$ cat config.mk
export PLATFORM = ihp-sg13g2
export DESIGN_NAME = button_bank
export DESIGN_NICKNAME = d
export VERILOG_FILES = /design/src/rtl/button_pkg.sv /design/src/rtl/button_channel.sv /design/src/rtl/button_bank.sv
export SDC_FILE = /design/constraint.sdc
export NUM_CORES = 1
export LEC_CHECK = 0
export ABC_AREA = 1
export BUFFER_PORTS_ARGS = -buffer_cell sg13g2_buf_2
export CORE_ASPECT_RATIO = 0.7
export CORE_UTILIZATION = 55
export CTS_BUF_LIST = sg13g2_buf_4
export DETAILED_ROUTE_END_ITERATION = 16
export GPL_TIMING_DRIVEN = 0
export PLACE_DENSITY = 0.74
export SLEW_MARGIN = 20
export SYNTH_ARGS = -nofsm -noshare
export SYNTH_HDL_FRONTEND = slang
export SYNTH_HIERARCHICAL = 1
export SYNTH_SLANG_ARGS = --single-unit
$ cat constraint.sdc
create_clock -name clk -period 4.7 [get_ports clk]
set_clock_uncertainty 0.1 [all_clocks]
set_input_delay 0.94 -clock clk [delete_from_list [all_inputs] [get_ports clk]]
set_output_delay 0.94 -clock clk [all_outputs]
set_load 0.1 [all_outputs]
$ cat src/rtl/button_pkg.sv
// Shared types and default timing constants for the debounced pushbutton bank.
// The defaults assume a 50 MHz system clock.
package button_pkg;

  typedef enum logic [1:0] {
    IDLE,
    PRESS,
    HOLD,
    LOCK
  } btn_state_t;

  localparam int DEF_DEBOUNCE_TICKS = 500_000;     // 10 ms
  localparam int DEF_HOLD_TICKS     = 25_000_000;  // 0.5 s
  localparam int DEF_REPEAT_TICKS   = 10_000_000;  // 5 Hz

  // One counter width serves both the debounce counter and the hold/repeat timer.
  function automatic int timer_width(input int a, input int b, input int c);
    int m;
    m = a;
    if (b > m) m = b;
    if (c > m) m = c;
    return $clog2(m + 1);
  endfunction

endpackage

$ cat src/rtl/button_channel.sv
// One pushbutton channel: polarity normalisation, 2-flop synchroniser,
// time-based debounce and the press/click/hold/repeat event FSM.
module button_channel
  import button_pkg::*;
#(
  parameter bit ACTIVE_LOW     = 1'b1,
  parameter int DEBOUNCE_TICKS = DEF_DEBOUNCE_TICKS,
  parameter int HOLD_TICKS     = DEF_HOLD_TICKS,
  parameter int REPEAT_TICKS   = DEF_REPEAT_TICKS,
  parameter bit REPEAT_EN      = 1'b1
) (
  input  logic clk,
  input  logic rst_n,
  input  logic key_raw,
  input  logic en,
  output logic pressed,
  output logic press,
  output logic click,
  output logic release_evt,
  output logic held,
  output logic repeat_tick
);

  localparam int TW = timer_width(DEBOUNCE_TICKS, HOLD_TICKS, REPEAT_TICKS);
  localparam logic [TW-1:0] DB_LAST   = TW'(DEBOUNCE_TICKS - 1);
  localparam logic [TW-1:0] HOLD_LAST = TW'(HOLD_TICKS - 1);
  localparam logic [TW-1:0] REP_LAST  = TW'(REPEAT_TICKS - 1);

  logic          key_norm;
  logic          sync_q1;
  logic          sync_q2;
  logic          deb_q;
  logic [TW-1:0] db_cnt;
  logic [TW-1:0] timer;
  btn_state_t    state;

  // Internally 1 always means "pressed", whatever the pin polarity.
  assign key_norm = ACTIVE_LOW ? ~key_raw : key_raw;
  assign pressed  = deb_q;

  // NOTE: sequential state uses non-blocking assignments only, so every flop
  // samples pre-edge values and block ordering cannot change behaviour.
  always_ff @(posedge clk or negedge rst_n) begin
    if (!rst_n) begin
      sync_q1 <= 1'b0;
      sync_q2 <= 1'b0;
      deb_q   <= 1'b0;
      db_cnt  <= '0;
    end else begin
      sync_q1 <= key_norm;
      sync_q2 <= sync_q1;
      if (sync_q2 == deb_q) begin
        db_cnt <= '0;
      end else if (db_cnt == DB_LAST) begin
        deb_q  <= sync_q2;
        db_cnt <= '0;
      end else begin
        db_cnt <= db_cnt + 1'b1;
      end
    end
  end

  always_ff @(posedge clk or negedge rst_n) begin
    if (!rst_n) begin
      state       <= IDLE;
      timer       <= '0;
      press       <= 1'b0;
      click       <= 1'b0;
      release_evt <= 1'b0;
      held        <= 1'b0;
      repeat_tick <= 1'b0;
    end else begin
      press       <= 1'b0;
      click       <= 1'b0;
      release_evt <= 1'b0;
      repeat_tick <= 1'b0;
      case (state)
        IDLE: begin
          if (deb_q) begin
            if (en) begin
              press <= 1'b1;
              timer <= '0;
              state <= PRESS;
            end else begin
              state <= LOCK;
            end
          end
        end
        PRESS: begin
          if (!en) begin
            state <= LOCK;
          end else if (!deb_q) begin
            click       <= 1'b1;
            release_evt <= 1'b1;
            state       <= IDLE;
          end else if (timer == HOLD_LAST) begin
            held        <= 1'b1;
            repeat_tick <= REPEAT_EN;
            timer       <= '0;
            state       <= HOLD;
          end else begin
            timer <= timer + 1'b1;
          end
        end
        HOLD: begin
          if (!en) begin
            held  <= 1'b0;
            state <= LOCK;
          end else if (!deb_q) begin
            release_evt <= 1'b1;
            held        <= 1'b0;
            state       <= IDLE;
          end else if (timer == REP_LAST) begin
            repeat_tick <= REPEAT_EN;
            timer       <= '0;
          end else begin
            timer <= timer + 1'b1;
          end
        end
        LOCK: begin
          // A key held across a disable must be let go before it can fire again.
          if (!deb_q) state <= IDLE;
        end
        default: state <= IDLE;
      endcase
    end
  end

endmodule

$ cat src/rtl/button_bank.sv
// N-channel debounced pushbutton front end: independent channels plus
// combined any/multi-press flags for the control FSM.
module button_bank
  import button_pkg::*;
#(
  parameter int N_BUTTONS      = 4,
  parameter bit ACTIVE_LOW     = 1'b1,
  parameter int DEBOUNCE_TICKS = DEF_DEBOUNCE_TICKS,
  parameter int HOLD_TICKS     = DEF_HOLD_TICKS,
  parameter int REPEAT_TICKS   = DEF_REPEAT_TICKS,
  parameter bit REPEAT_EN      = 1'b1
) (
  input  logic                 clk,
  input  logic                 rst_n,
  input  logic [N_BUTTONS-1:0] key_raw,
  input  logic                 en,
  output logic [N_BUTTONS-1:0] pressed,
  output logic [N_BUTTONS-1:0] press,
  output logic [N_BUTTONS-1:0] click,
  output logic [N_BUTTONS-1:0] release_evt,  // "release" is a reserved word
  output logic [N_BUTTONS-1:0] held,
  output logic [N_BUTTONS-1:0] repeat_tick,
  output logic                 any_pressed,
  output logic                 multi_pressed
);

  if (DEBOUNCE_TICKS < 1 || HOLD_TICKS < 2 || REPEAT_TICKS < 1) begin : g_bad_params
    $error("button_bank: need DEBOUNCE_TICKS>=1, HOLD_TICKS>=2, REPEAT_TICKS>=1");
  end

  for (genvar i = 0; i < N_BUTTONS; i++) begin : g_ch
    button_channel #(
      .ACTIVE_LOW    (ACTIVE_LOW),
      .DEBOUNCE_TICKS(DEBOUNCE_TICKS),
      .HOLD_TICKS    (HOLD_TICKS),
      .REPEAT_TICKS  (REPEAT_TICKS),
      .REPEAT_EN     (REPEAT_EN)
    ) u_ch (
      .clk        (clk),
      .rst_n      (rst_n),
      .key_raw    (key_raw[i]),
      .en         (en),
      .pressed    (pressed[i]),
      .press      (press[i]),
      .click      (click[i]),
      .release_evt(release_evt[i]),
      .held       (held[i]),
      .repeat_tick(repeat_tick[i])
    );
  end

  // Clearing the lowest set bit leaves something only if two or more were set.
  assign any_pressed   = |pressed;
  assign multi_pressed = |(pressed & (pressed - 1'b1));

endmodule

$ cat ihp-sg13g2_excerpts/config.mk
# Excerpt of ihp-sg13g2/config.mk
# A value set with ?= is a default, which the design's own settings replace.
export DONT_USE_CELLS += \
sg13g2_lgcp_1 \
sg13g2_sighold \
sg13g2_slgcp_1 \
sg13g2_dfrbp_2
export IO_PLACER_V ?= Metal2
export IO_PLACER_H ?= Metal3
export MIN_ROUTING_LAYER    ?= Metal2
export MAX_ROUTING_LAYER    ?= Metal5
$ cat ihp-sg13g2_excerpts/tech.lef
# Excerpt of ihp-sg13g2/lef/sg13g2_tech.lef
LAYER Metal2
  TYPE ROUTING ;
  DIRECTION VERTICAL ;
  PITCH 0.48 ;
  WIDTH 0.20 ;
END Metal2
LAYER Metal3
  TYPE ROUTING ;
  DIRECTION HORIZONTAL ;
  PITCH 0.42 ;
  WIDTH 0.20 ;
END Metal3
LAYER Metal4
  TYPE ROUTING ;
  DIRECTION VERTICAL ;
  PITCH 0.48 ;
  WIDTH 0.20 ;
END Metal4
LAYER Metal5
  TYPE ROUTING ;
  DIRECTION HORIZONTAL ;
  PITCH 0.42 ;
  WIDTH 0.20 ;
END Metal5
# Excerpt of ihp-sg13g2/lef/sg13g2_stdcell.lef
SITE CoreSite
  CLASS CORE ;
  SIZE 0.48 BY 3.78 ;
END CoreSite
$ cat ihp-sg13g2_excerpts/setRC.tcl
# Excerpt of ihp-sg13g2/setRC.tcl
# kohm/um and pF/um, for estimates until the routed wires are extracted.
set_layer_rc -layer Metal2 -resistance 2.53519E-03 -capacitance 1.69121E-04
set_layer_rc -layer Metal3 -resistance 1.54329E-03 -capacitance 1.82832E-04
set_layer_rc -layer Metal4 -resistance 6.31424E-04 -capacitance 1.66454E-04
set_layer_rc -layer Metal5 -resistance 6.84051E-04 -capacitance 8.57431E-05
set_wire_rc -signal -resistance 2.07259E-03 -capacitance 1.73072E-04
set_wire_rc -clock -resistance 2.48603E-03 -capacitance 1.44812E-04
$ cat ihp-sg13g2_excerpts/cells.lib
/* Parts of the Liberty data used for synthesis and timing (excerpt, values as in the source).
   Cells: for some kinds of gate, the type with the most total area after synthesis. It also covers
   part of the worst setup path after synthesis. Delay tables are given for some arcs of that path,
   cut to the rows and columns near its slews and loads. Further tables are examples, with their
   first few index points only. Other cells, attributes and tables are omitted. */
/* ihp-sg13g2/lib/sg13g2_stdcell_typ_1p20V_25C.lib */
library (sg13g2_stdcell_typ_1p20V_25C) {
  delay_model : table_lookup;
  capacitive_load_unit (1,pf);
  leakage_power_unit : "1pW";
  time_unit : "1ns";
  voltage_unit : "1V";
  input_threshold_pct_fall : 50;
  input_threshold_pct_rise : 50;
  nom_temperature : 25;
  nom_voltage : 1.2;
  output_threshold_pct_fall : 50;
  output_threshold_pct_rise : 50;
  slew_lower_threshold_pct_fall : 20;
  slew_lower_threshold_pct_rise : 20;
  slew_upper_threshold_pct_fall : 80;
  slew_upper_threshold_pct_rise : 80;
  operating_conditions (sg13g2_stdcell_typ_1p20V_25C) {
    process : 1;
    temperature : 25;
    voltage : 1.2;
  }
  power_lut_template (POWER_7x7ds1) {
    variable_1 : input_transition_time;
    variable_2 : total_output_net_capacitance;
  }
  lu_table_template (TIMING_DELAY_7x7ds1) {
    variable_1 : input_net_transition;
    variable_2 : total_output_net_capacitance;
  }
  power_lut_template (passive_POWER_7x1ds1) {
    variable_1 : input_transition_time;
  }
  cell (sg13g2_dfrbpq_1) {
    area : 48.9888;
    cell_leakage_power : 510.516;
    pin (Q) {
      direction : "output";
      function : "IQ";
      timing () {
        related_pin : "CLK";
        timing_sense : non_unate;
        timing_type : rising_edge;
        cell_fall (TIMING_DELAY_7x7ds1) {
          index_1 ("0.0186, 0.0966");
          index_2 ("0.108, 0.18");
          values ( \
            "0.396453, 0.555453", \
            "0.434144, 0.593605" \
          );
        }
      }
    }
    pin (CLK) {
      direction : "input";
      capacitance : 0.00276968;
      internal_power () {
        rise_power (passive_POWER_7x1ds1) {
          index_1 ("0.0186, 0.0966");
          values ( \
            "0.0110468, 0.0106605" \
          );
        }
      }
    }
    pin (D) {
      direction : "input";
      capacitance : 0.00141962;
    }
    pin (RESET_B) {
      direction : "input";
      capacitance : 0.00508666;
    }
    ff (IQ,IQN) {
      clear : "RESET_B'";
      clocked_on : "CLK";
      next_state : "D";
    }
  }
  cell (sg13g2_inv_1) {
    area : 5.4432;
    cell_leakage_power : 63.0032;
    pin (Y) {
      direction : "output";
      function : "!(A)";
    }
    pin (A) {
      direction : "input";
      capacitance : 0.00286745;
    }
  }
  cell (sg13g2_nand2_1) {
    area : 7.2576;
    pin (Y) {
      direction : "output";
      function : "!(A*B)";
      timing () {
        related_pin : "A";
        timing_sense : negative_unate;
        timing_type : combinational;
        cell_rise (TIMING_DELAY_7x7ds1) {
          index_1 ("0.0186, 0.0966");
          index_2 ("0.001, 0.0234");
          values ( \
            "0.022718, 0.0868603", \
            "0.0437056, 0.129513" \
          );
        }
        cell_fall (TIMING_DELAY_7x7ds1) {
          index_1 ("0.0186, 0.0966");
          index_2 ("0.0648, 0.108");
          values ( \
            "0.29313, 0.469409", \
            "0.335584, 0.511926" \
          );
        }
      }
    }
    pin (A) {
      direction : "input";
      capacitance : 0.00288593;
    }
    pin (B) {
      direction : "input";
      capacitance : 0.00297812;
    }
  }
  cell (sg13g2_nor2_1) {
    area : 7.2576;
    cell_leakage_power : 82.9235;
    pin (Y) {
      direction : "output";
      function : "!(A+B)";
      internal_power () {
        related_pin : "B";
        rise_power (POWER_7x7ds1) {
          index_1 ("0.0186, 0.0966, 0.174");
          index_2 ("0.001, 0.0234");
          values ( \
            "0.00214703, 0.00254861", \
            "0.00206685, 0.00230515", \
            "0.00221496, 0.00228389" \
          );
        }
      }
    }
    pin (A) {
      direction : "input";
      capacitance : 0.00304068;
    }
    pin (B) {
      direction : "input";
      capacitance : 0.00291906;
    }
  }
  cell (sg13g2_nor2_2) {
    area : 10.8864;
    pin (Y) {
      direction : "output";
      function : "!(A+B)";
      timing () {
        related_pin : "A";
        timing_sense : negative_unate;
        timing_type : combinational;
        cell_rise (TIMING_DELAY_7x7ds1) {
          index_1 ("0.3294, 0.6408, 1.263");
          index_2 ("0.001, 0.0234");
          values ( \
            "0.0886413, 0.198483", \
            "0.103554, 0.253653", \
            "0.12346, 0.326083" \
          );
        }
      }
    }
    pin (A) {
      direction : "input";
      capacitance : 0.00580332;
    }
    pin (B) {
      direction : "input";
      capacitance : 0.00560432;
    }
  }
}
======== After elaboration in Yosys (flattened, before gate mapping) ========
Cells that the tools add are included.
cells by class
  add/subtract/negate cells ............... 9
  equal/unequal tests ..................... 64
  muxes and demuxes ....................... 147
  bitwise logic cells ..................... 9
  reduce and logical (&&, ||, !) cells .... 34
operators by type and width
  kind                   number
  $mux 25                37
  $pmux 25 s3            4
  $add 25x1->25 const B  8
  $eq 25x19->1 const B   4
  $eq 25x24->1 const B   4
  $eq 25x25->1 const B   4
  $mux 1                 69
  $mux 2                 25
  $ne 2x1->1 const B     16
  $pmux 2 s4             4
  $reduce_and 7->1       4
  $ne 2x2->1 const B     12
  $reduce_and 5->1       4
  $eq 2x2->1 const B     8
  $ne 4x4->1 const B     4
  $pmux 1 s2             8
  $reduce_and 2->1       8
  $ne 3x3->1 const B     4
  $reduce_bool 3->1      4
  $eq 2x1->1 const B     4
  $logic_not 2->1        4
  $not 1->1              8
  $reduce_bool 2->1      4
  $reduce_or 2->1        4
  other kinds (4)        8
storage, ports and cells
  flip-flop bits (word level) ............. 240
  bits of input ports ..................... 7
  output and inout port bits .............. 26
  logic and storage cells ................. 307

======== Logic depth before layout (Yosys ltp) ========
  depth in word-level cells ............... 5
  mapped depth ............................ 18

======== Modules after synthesis ========
The synthesis kept the hierarchy.
modules (own cells, without submodules)
  module                             times used  cells each  area an instance (µm²)
  button_channel (g_ch[0].u_ch ...)  3           350         5265.4
  button_channel (g_ch[3].u_ch)      1           356         5408.7
  button_bank                        1           10          78.0

======== Worst setup path after synthesis ========
Ideal clock, no wire load.
  path kind ............................... reg2out
  start point ............................. reg g_ch[0].u_ch.deb_q
  end point ............................... out multi_pressed
  arrival time ............................ 1.090 ns
  required time ........................... 3.660 ns
  path slack .............................. 2.570 ns
  cell stages (with the launch flop) ...... 5
  cells stage by stage .................... dfrbpq_1 > nor2_2 > nand2_2 > nand2_1 > nand2_1
on the way
  cells in the longest elaborated chain, start to end .. 3
RTL lines
  element                 RTL line              source
  from (decl)             button_channel.sv:32  logic deb_q;
  from (signal assigned)  button_channel.sv:55  deb_q <= sync_q2;
  $sub 4x1->4             button_bank.sv:54     assign multi_pressed = |(pressed & (pressed - 1'b1));
  $and 4x4->4 (*)         button_bank.sv:54
  $reduce_or 4->1 (*)     button_bank.sv:54
  to (decl)               button_bank.sv:24     output logic multi_pressed
Mark *: on every way between the ends. The rest lies on a longest branch, timed or not.

======== Worst setup path in the final report ========
  start point ............................. in en
  end point ............................... reg g_ch[0].u_ch.timer[18]
on the way
  cells in the longest elaborated chain, start to end .. 2
RTL lines
  element                                RTL line               source
  from (decl)                            button_bank.sv:16      input logic en,
  $ne 2x2->1 (no source line)            -
  $reduce_and 7->1 (no source line) (*)  -
  to (signal assigned)                   button_channel.sv:102  timer <= timer + 1'b1;
  to (signal assigned)                   button_channel.sv:117  timer <= timer + 1'b1;
  to (decl)                              button_channel.sv:34   logic [TW-1:0] timer;
Marked as above.
A chain may end at the register's enable or synchronous reset.

======== The excerpt's cells in the synthesized netlist ========
cells by type
  cell              number  area (µm²)
  dfrbpq_1          240     11757.3
  nor2_1            251     1821.7
  inv_1             248     1349.9
  nand2_1           163     1183.0
  nor2_2            14      152.4
  other types (26)  500     5018.4
  total             1416    21282.7

======== Slew, load and delay along the worst setup path after synthesis ========
Ideal clock, no wire load.
launch
  path kind ............................... reg2out
  clock arrival at the launching flip-flop .. 0.0000 ns
arc by arc
  cell      arc     transitions  input slew (ns)  load (pF)  cell delay (ns)  output arrival (ns)
  dfrbpq_1  CLK->Q  rise->fall   0.0000           0.1113     0.3947           0.3947
  nor2_2    A->Y    fall->rise   0.3410           0.0086     0.1270           0.5217
  nand2_2   A->Y    rise->fall   0.1042           0.0051     0.0609           0.5825
  nand2_1   A->Y    fall->rise   0.0432           0.0029     0.0355           0.6180
  nand2_1   A->Y    rise->fall   0.0838           0.1000     0.4723           1.0903
end of the path
  arrival time ............................ 1.0903 ns
  required time ........................... 3.6600 ns
  path slack .............................. 2.5697 ns

==> flow_summary.ini <==
[timing]
rsz0062_at_grt = no
min_period_ps = 2390
drv_fanout = 0
hold_viol_final = 0
period_share_pct = 50.9
drv_slew = 0
setup_viol = 0
slew_headroom_pct = 82.5
fin_tns_setup_ps = 0
fmax_mhz = 418
worst_pin_slew_ps = 440

[critical_path]
crit_fanout = 8
crit_buf_inv = 6
arrival_ps = 2550
worstSetupPathType = input pin to register
crit_family = simple AND/OR/NAND/NOR gates
timing.rr.start = g_ch[0].u_ch/pressed
crit_path_top_delay_cell = nand2_1
slowest_delay_ps = 230
crit_required_ps = 4860
crit_top_cell = nand2_1
crit_start = en
cp-start-kind = input pin
path_cells = buf_2, buf_1, nand2_1, inv_1, nand2_1, inv_1, nand2_1, inv_1, nand2_1, nor2_2, nand2_1, nor2b_1, nand2_1, inv_1, o21ai_1, a21oi_1
cp-end-kind = register

[hold_path]
hold_path_class = register to register
min_from = g_ch[0].u_ch/sync_q1

[detailed_routing]
wirelength_um = 34500
dr.pass1.iters = 5
postRouteAntennaNets = 0
vias_per_cell = 6.05
drtIter0Drc = 459
wl_per_cell_um = 21.9
vias = 9521
drc_errors = 0

[grt]
grt-ovfl-total = 0
grt_usage_pct = 8.56
antenna_found_initial = 0
grt_pass1_vias = 9889
grt_pass1_wl_um = 57200
grt_max_degree = 9

[synth]
synth.distinct_cells = 31
yosys_register_bits = 240
synthMuxAreaShare_pct = 0.341
synth_seq_area_share_pct = 55.2
avgSynthCellArea_um2 = 15.0
synth_compound_area_share_pct = 5.36
synth_xor_area_share_pct = 0.750
synthSimpleGateAreaFrac_pct = 31.4
syn_nets = 1423
synth_comb_area_leader = simple AND/OR/NAND/NOR gates
syn-cell-area_um2 = 21300
ys_warn_count = 7
synth_cells = 1416

[cells_and_area]
nFillCells = 2060
syn_to_final_growth_pct = 7.27
drive_above_1_share_pct = 9.72
seq_area_um2 = 11800
fin_nets = 1559
multi_input_area_um2 = 8050
diodes = 0
mostFrequentLayoutCells = 261 x inv_1, 251 x nor2_1, 240 x dfrbpq_1
layout_commonest_cell = inv_1
utilization_pct = 59.8
stdcell_area_um2 = 22800

[placement]
place_area_um2 = 22000
portBuffers = 32
routabilityCongestion = 0.457
dp_hpwl_um = 26300

[floorplan]
rows = 43
die_area_um2 = 53900
die_w_um = 270
pin_count = 33
start_util_pct = 55.8
dieHeight_um = 200
coreArea_um2 = 38200
tap_cells = 0

[cts]
root_buffer = buf_4
cts_setup_buffers = 0
cts_buffer_depth = 3
cts-buffers-inserted = 48
cts.sink_count = 240
cts_tree = done
cts_hold_buffers = 0
clk_pin_slew_ps = 50
clock_latency_ps = 380
htree_levels = 3
cts-resized-gates = 0

[power_and_ir_drop]
powerDensity_nw_per_um2 = 161
power_uw = 3670
ir_worst_vdd_uv = 3610
p_leak_uw = 1.04

[run]
maxCapViolCount = 0

[run_status]
status = finished, final reports clean
## layout make-up
type	instances	area share, %
clock inverters	23	0.676
flip-flops and latches	240	51.5
clock buffers	49	3.12
plain buffers	11	0.374
repair buffers	86	2.99
inverters	253	6.09
multi-input cells	912	35.3
## flip-flops by register name (all words and copies together) (netlist names)
signal,flops
g_ch.u_ch/release_evt,4
g_ch.u_ch/pressed,4
g_ch.u_ch/sync_q2,4
g_ch.u_ch/db_cnt,100
g_ch.u_ch/held,4
g_ch.u_ch/press,4
g_ch.u_ch/state,8
g_ch.u_ch/timer,100
g_ch.u_ch/repeat_tick,4
g_ch.u_ch/sync_q1,4
g_ch.u_ch/click,4
## metal layers
| layer | track usage (%) | vias up | routed length [um] |
|---|---|---|---|
| Metal4 | 0.0406 | 6 | 562 |
| Metal3 | 15.3 | 130 | 16800 |
| Metal1 | - | 5093 | - |
| Metal2 | 19.2 | 4292 | 17100 |
| Metal5 | 0 | - | 63 |
## cells in the mapped netlist
library cell	n	area, um2
a21oi_1	61	553
nand3_1	46	417
nor3_2	22	359
buf_1	8	58.1
nor3_1	152	1380
nor4_1	32	348
nand2b_2	1	14.5
a22oi_1	5	54.2
buf_2	3	27.2
nor2b_2	2	25.4
nand4_1	41	446
nand2_1	163	1180
dfrbpq_1	240	11800
nor2_1	251	1820
inv_4	1	10.9
nor2_2	14	152
or2_1	1	9.07
o21ai_1	45	408
mux2_1	4	72.6
inv_1	248	1350
nand2_2	14	152
nand2b_1	11	99.8
xnor2_1	7	102
a221oi_1	6	87.1
and3_1	3	38.1
and2_1	11	99.8
inv_2	4	29.0
xor2_1	4	58.1
nor4_2	1	21.8
nor2b_1	12	109
a21o_1	3	38.1
## where the power goes
part           switching [uW]  internal, uW
logic                    45.0          12.4
registers                4.07          2720
clock network             487           406
## per-stage QoR
| stage | std cells | setup WS (ps) | hold WS (ps) |
|---|---|---|---|
| global route | 1574 | 2140 | 98.8 |
| CTS | 1574 | 2320 | 95.9 |
| detailed placement | 1502 | 1930 | 84.2 |
| floorplan | 1416 | 2570 | 83.6 |
| global placement | 1448 | 469 | 84.5 |
| finish | 1574 | 2310 | 95.8 |
## path summary, 6_finish.rpt
path                       slack (ps)                      end  depth (start not counted)
hold reg to reg                   100     g_ch[0].u_ch/sync_q2                          0
setup / recovery                 2310   g_ch[0].u_ch/timer[18]                         16
min in group asynchronous        1020   g_ch[3].u_ch/timer[24]                          3
hold / removal                    100     g_ch[0].u_ch/sync_q2                          0
setup reg to reg                 2660   g_ch[0].u_ch/timer[18]                         15
max in group asynchronous        2660  g_ch[0].u_ch/db_cnt[21]                          6
## cells by family after synthesis
group | Yosys count
simple gates | 777
buf+inv | 264
mux | 4
xor+xnor | 11
flops | 240
compound gates | 120
Note: power is estimated with default switching activity, not from simulation.
